File: src/rtl/seq_detect_pkg.sv
// Shared types and helpers for the programmable serial-pattern detector.
package seq_detect_pkg;

  typedef enum logic {
    IDLE,
    RUN
  } seq_state_t;

  // Width of the fill counter, which counts up to seq_len-1.
  function automatic int unsigned fill_w(input int unsigned seq_len);
    return $clog2(seq_len);
  endfunction

endpackage

File: src/rtl/sat_counter.sv
// Saturating up-counter with a sticky saturation flag; clear beats increment.
module sat_counter #(
  parameter int unsigned W = 8
) (
  input  logic         i_clk,
  input  logic         i_rst,
  input  logic         i_inc,
  input  logic         i_clr,
  output logic [W-1:0] o_count,
  output logic         o_sat
);

  logic [W-1:0] r_count;
  logic         r_sat;
  logic [W-1:0] w_count_inc;

  assign w_count_inc = r_count + 1'b1;

  always_ff @(posedge i_clk or posedge i_rst) begin
    if (i_rst) begin
      r_count <= '0;
      r_sat   <= 1'b0;
    end else if (i_clr) begin
      r_count <= '0;
      r_sat   <= 1'b0;
    end else if (i_inc && (r_count != {W{1'b1}})) begin
      r_count <= w_count_inc;
      if (w_count_inc == {W{1'b1}}) begin
        r_sat <= 1'b1;
      end
    end
  end

  assign o_count = r_count;
  assign o_sat   = r_sat;

endmodule

File: src/rtl/seq_detect_prog.sv
// Programmable Mealy serial-pattern detector with overlap control and a
// saturating match counter.
module seq_detect_prog
  import seq_detect_pkg::*;
#(
  parameter int unsigned SEQ_LEN = 4,
  parameter int unsigned CNT_W   = 8
) (
  input  logic               i_clk,
  input  logic               i_rst,
  input  logic [SEQ_LEN-1:0] i_pattern,
  input  logic               i_overlap_en,
  input  logic               i_pattern_load,
  input  logic               i_in_valid,
  input  logic               i_in_bit,
  input  logic               i_clear_count,
  output logic               o_match,
  output logic [CNT_W-1:0]   o_match_count,
  output logic               o_count_sat,
  output logic               o_armed
);

  localparam int unsigned FillW = fill_w(SEQ_LEN);
  localparam logic [FillW-1:0] FillMax = FillW'(SEQ_LEN - 1);

  seq_state_t r_state, w_state_d;

  logic [SEQ_LEN-1:0] r_pat;
  logic               r_ovl;
  logic [SEQ_LEN-2:0] r_hist;
  logic [FillW-1:0]   r_fill;

  logic [SEQ_LEN-1:0] w_window;
  logic               w_armed;
  logic               w_match;

  always_comb begin
    w_state_d = r_state;
    if (i_pattern_load) begin
      w_state_d = RUN;
    end
  end

  always_ff @(posedge i_clk or posedge i_rst) begin
    if (i_rst) begin
      r_state <= IDLE;
    end else begin
      r_state <= w_state_d;
    end
  end

  assign w_armed  = (r_state == RUN);
  // Window of the last SEQ_LEN valid bits, oldest at the MSB.
  assign w_window = {r_hist, i_in_bit};
  assign w_match  = w_armed & i_in_valid & ~i_pattern_load &
                    (r_fill == FillMax) & (w_window == r_pat);

  always_ff @(posedge i_clk or posedge i_rst) begin
    if (i_rst) begin
      r_pat  <= '0;
      r_ovl  <= 1'b0;
      r_hist <= '0;
      r_fill <= '0;
    end else if (i_pattern_load) begin
      r_pat  <= i_pattern;
      r_ovl  <= i_overlap_en;
      r_hist <= '0;
      r_fill <= '0;
    end else if (w_armed && i_in_valid) begin
      r_hist <= w_window[SEQ_LEN-2:0];
      // Non-overlapping mode discards the matched window entirely.
      if (w_match && !r_ovl) begin
        r_fill <= '0;
      end else if (r_fill != FillMax) begin
        r_fill <= r_fill + 1'b1;
      end
    end
  end

  sat_counter #(
    .W(CNT_W)
  ) u_sat_counter (
    .i_clk  (i_clk),
    .i_rst  (i_rst),
    .i_inc  (w_match),
    .i_clr  (i_clear_count),
    .o_count(o_match_count),
    .o_sat  (o_count_sat)
  );

  assign o_match = w_match;
  assign o_armed = w_armed;

endmodule

File: config.mk
export PLATFORM = ihp-sg13g2
export DESIGN_NAME = seq_detect_prog
export DESIGN_NICKNAME = d
export VERILOG_FILES = /design/src/rtl/seq_detect_pkg.sv /design/src/rtl/sat_counter.sv /design/src/rtl/seq_detect_prog.sv
export SDC_FILE = /design/constraint.sdc
export NUM_CORES = 1
export LEC_CHECK = 0
export ABC_AREA = 1
export BUFFER_PORTS_ARGS = -buffer_cell sg13g2_buf_4
export CAP_MARGIN = 20
export CORE_AREA = 30 30 93 96
export CTS_CLUSTER_SIZE = 4
export DETAILED_ROUTE_END_ITERATION = 6
export DIE_AREA = 0 0 123 126
export GPL_TIMING_DRIVEN = 0
export PLACE_DENSITY_LB_ADDON = 0.05
export SYNTH_ARGS = -nofsm -noshare
export SYNTH_HDL_FRONTEND = slang
export SYNTH_SLANG_ARGS = --single-unit
export TNS_END_PERCENT = 100
File: constraint.sdc
create_clock -name i_clk -period 1.22 [get_ports i_clk]
set_input_delay 0.061 -clock i_clk [delete_from_list [all_inputs] [get_ports i_clk]]
set_output_delay 0.061 -clock i_clk [all_outputs]
set_load 0.02 [all_outputs]
==> reports/results.env <==
POST_ROUTE_CELLS_DRIVE_ABOVE_1_SHARE_PCT=22.0
REPORT.FINAL.HOLD_VIOL_COUNT=0
AREA_DELTA_SYNTH_FINAL_PCT=26.7
SYNTH_TOP_AREA_CELLS='dfrbpq_1 (49%), nand2_1 (16%), o21ai_1 (5.5%)'
IOS=22
COMB_POWER_SHARE_PCT=7.8
WORSTSETUPSTARTPOINT='u_sat_counter.o_count[2]$_DFFE_PP0P_'
WORSTSETUPENDPOINTTYPE='flip-flop'
R2R_SETUP_SLACK_NS=0.06
WORST-R2R-CELL-COUNT=10
IR_WORST_VDD_mV=4.72
SYNTH_TOP_AREA_SHARE_PCT=49.4
CTS_ROOT_BUF='buf_2'
INTPOWER_uW=1030
FINAL_COUNT_OF_PINS_VIOLATING_MAX_SLEW=0
DRTPASS1ITERATIONS=4
FANOUT_VIOLATIONS=0
N_ANTENNA_CELL=0
NUMBER_OF_ANTENNA_VIOLATIONS_AT_THE_FIRST_CHECK_IN_GLOBAL_ROUTING=0
TRITONCTS='done'
TIMING_WORST_SETUP_PATH_TYPE='flip-flop to flip-flop'
CTS_BUFFERS=5
GRT_OVERFLOW=0
TIMING.RR.END='u_sat_counter.o_count[3]$_DFFE_PP0P_'
NETSW_uW=211
RUN_STATUS='completed'
CATEGORY_OF_THE_WORST_SETUP_PATH_LAUNCH_POINT='flip-flop'
POWERDENSITY_nW_PER_UM2=495
SYNTHESIS.INSTANCES=144
DETAIL_ROUTE.WL_PER_CELL_UM=22.0
SYNTH-SEQ-AREA-SHARE_PCT=49.4
REG2REG_FROM='u_sat_counter.o_count[2]$_DFFE_PP0P_'
WIRELENGTH_UM=4200
AVGSYNTHCELLAREA_SQ_UM=13.8
CLOCK_PATH_BUFFERS=2
LARGEST_NET_DEGREE_AT_THE_START_OF_GLOBAL_ROUTING=9
POWER_SWITCHING_SHARE_PCT=17.0
MAXSLEWHEADROOM_PCT=90.5
ROUTE.ANTENNA.REMAINING_NETS=0
DIEAREA_SQ_UM=15500
LAYOUT_WORST_PATH_CYCLE_SHARE_PCT=95.3
SETUP-TNS-FINAL_NS=0
CTS_SINKS=20
PLACE.PORT_BUFFERS=21
YS.WARNINGS.COUNT=1
CLOCK_LATENCY_NS=0.19
P_LEAK_uW=0.107
POWER.CLOCK.FRACTION_PCT=18.0
N_TAP_CELL=0
WORSTMARGINPINSLEW_NS=0.237
TYPE_OF_THE_WORST_MIN_DELAY_PATH='input pin to flip-flop'
SYN_AREA_SQ_UM=1980
DRCVIOLATIONCOUNT=0
NUM_VIAS=1066
PLACE_CONGESTION=0.495
HTREEDEPTH=2
REQUIRED_NS=1.30
SYNTHESIZED_FLOP_AND_LATCH_TOTAL=20
GRT_FIRST_PASS_WIRELENGTH_UM=6280
SYNTH_AREA_LEADER_CELL='dfrbpq_1'
SETUP.WORST_PATH.END='u_sat_counter.o_count[3]$_DFFE_PP0P_'
SYNTH_CELL_TYPE_COUNT=20
POST-DP-HPWL_UM=3050
PERIOD_NEEDED_NS=1.16
CORE-AREA_SQ_UM=4010
DRV_CAP=0
HIGHEST_CLOCK_RATE_MHz=860
CLKTRANSATPATHREGS_NS=0.06
FINISH.NET_COUNT=204
START_UTIL_PCT=49.5
GRT_PASS1_VIAS=1011
CORE.ROWCOUNT=17
FINALPOWER_uW=1240
WORST_CLOCK_SKEW_NS=0.00701
SETUP_VIOLATIONS_FINAL=0
FP.DIEH_UM=126
POWER_FRAC_SEQ_PCT=74.2
SYNTHESIS.NETS=155
DIE_X_UM=123
GRT_USAGE_PCT=3.66
AVGVIACOUNTPERCELL=5.58
DETAIL_ROUTE.ITER0.VIOLATIONS=61
TIMING.CRITICAL_PATH.FANOUT_MAX=5
WORSTPATHARRIVAL_NS=1.25
-- timing repair --
item                                    CTS  global route
hold buffers                              1             0
pin swaps                                 0             1
setup buffers                             3            13
resized for setup                         0             8
endpoints found under the hold margin     1             0
endpoints found under the setup margin    2             8
-- sequential cells by signal, indices dropped and copies added, names as in the netlist --
signal	cells
u_sat_counter.o_count	8
o_armed	1
r_pat	4
u_sat_counter.o_sat	1
r_hist	3
r_ovl	1
r_fill	2
-- worst max-delay path: stages, from the launching register on --
cell and delay (ns):
dfrbpq_2 0.22, nand2_2 0.08, nor2_2 0.09, nand3_1 0.16, buf_2 0.13, nor2_2 0.06, nand2_1 0.05, nand2_1 0.07
nand2_2 0.08, nand2_1 0.06, nand2_1 0.05
-- synth_stat cells --
cell and instances:
inv_1 19, a21oi_1 5, nand2b_1 2, xnor2_1 1, nand2_1 45, dfrbpq_1 20
nor4_1 2, nor3_2 1, nand3b_1 1, nand2_2 3, xor2_1 1, nor2b_1 2
nor3_1 3, mux2_1 1, nand4_1 1, nor2_2 4, nor2_1 10, nand3_1 10
o21ai_1 12, buf_1 1
-- per-layer routing --
| layer | up-vias | wire length [um] | GRT usage, % | share of wire (%) |
|---|---|---|---|---|
| Metal1 | 568 | - | - | - |
| Metal5 | - | 0 | 0 | 0 |
| Metal2 | 468 | 2260 | 9.62 | 54 |
| Metal4 | 0 | 191 | 0.0598 | 4.5 |
| Metal3 | 30 | 1760 | 5.49 | 42 |
-- through the flow --
step	instance area [sq um]	util [%]	worst slack, ns	instances	hold WS [ns]
final	2510	62.7	0.0576	191	0.0236
after global routing	2510	62.7	-0.0275	191	0.00455
after CTS	2400	59.9	0.0294	178	0.0115
after detailed placement	2320	57.8	0.0270	169	0.215
after global placement	2290	57.1	0.0656	165	0.215
after floorplan	1980	-	0.177	144	0.114
-- cell type report --
type                            count  area [sq um]
Timing Repair Buffer               42           468
Fill cell                         208          1500
Inverter                           19           103
Multi-Input combinational cell    104           900
Clock buffer                        5          45.4
Sequential cell                    20           989
Buffer                              1          7.26
-- how the worst min path moves through the flow --
stage	endpoint	cells after the start	slack (ns)	from
final	r_pat[0]$_DFFE_PP0P_	3	0.02	i_pattern[0]
after global routing	r_pat[0]$_DFFE_PP0P_	3	0.005	i_pattern[0]
after CTS	r_pat[0]$_DFFE_PP0P_	3	0.01	i_pattern[0]
after detailed placement	u_sat_counter.o_count[7]$_DFFE_PP0P_	2	0.22	i_clear_count
after global placement	u_sat_counter.o_count[7]$_DFFE_PP0P_	2	0.21	i_clear_count
after floorplan	u_sat_counter.o_count[7]$_DFFE_PP0P_	1	0.11	i_clear_count
-- power by group through the flow --
| stage | Sequential, uW | Combinational, uW | Clock (uW) |
|---|---|---|---|
| 6_report | 923 | 97.0 | 224 |
| 5_1_grt | 924 | 109 | 253 |
| 4_1_cts | 921 | 96.4 | 230 |
| 3_5_place_dp | 937 | 93.2 | 0 |
| 2_1_floorplan | 932 | 56.2 | 0 |
| 3_3_place_gp | 935 | 87.6 | 0 |
-- kinds of logic (layout without fill, tap and decap cells) --
kind of cell	count (synthesis)	count (layout)	synth area share (%)
buffers and inverters	20	67	5.58
AOI/OAI and AO/OA	17	17	7.78
muxes	1	1	0.915
xor gates and xnor gates	2	2	1.46
and+or+nand+nor	84	84	34.9
DFF	20	20	49.4
-- layout by cell type (no fill, tap or decap), drive strengths merged, types with 2 or more instances in the layout --
cell type	netlist	layout
a21oi	5	5
buf	1	47
dfrbpq	20	20
inv	19	19
nand2	48	48
nand2b	2	2
nand3	10	10
nor2	14	14
nor2b	2	2
nor3	4	4
nor4	2	2
o21ai	12	12
(Power assumes the default switching activity.)
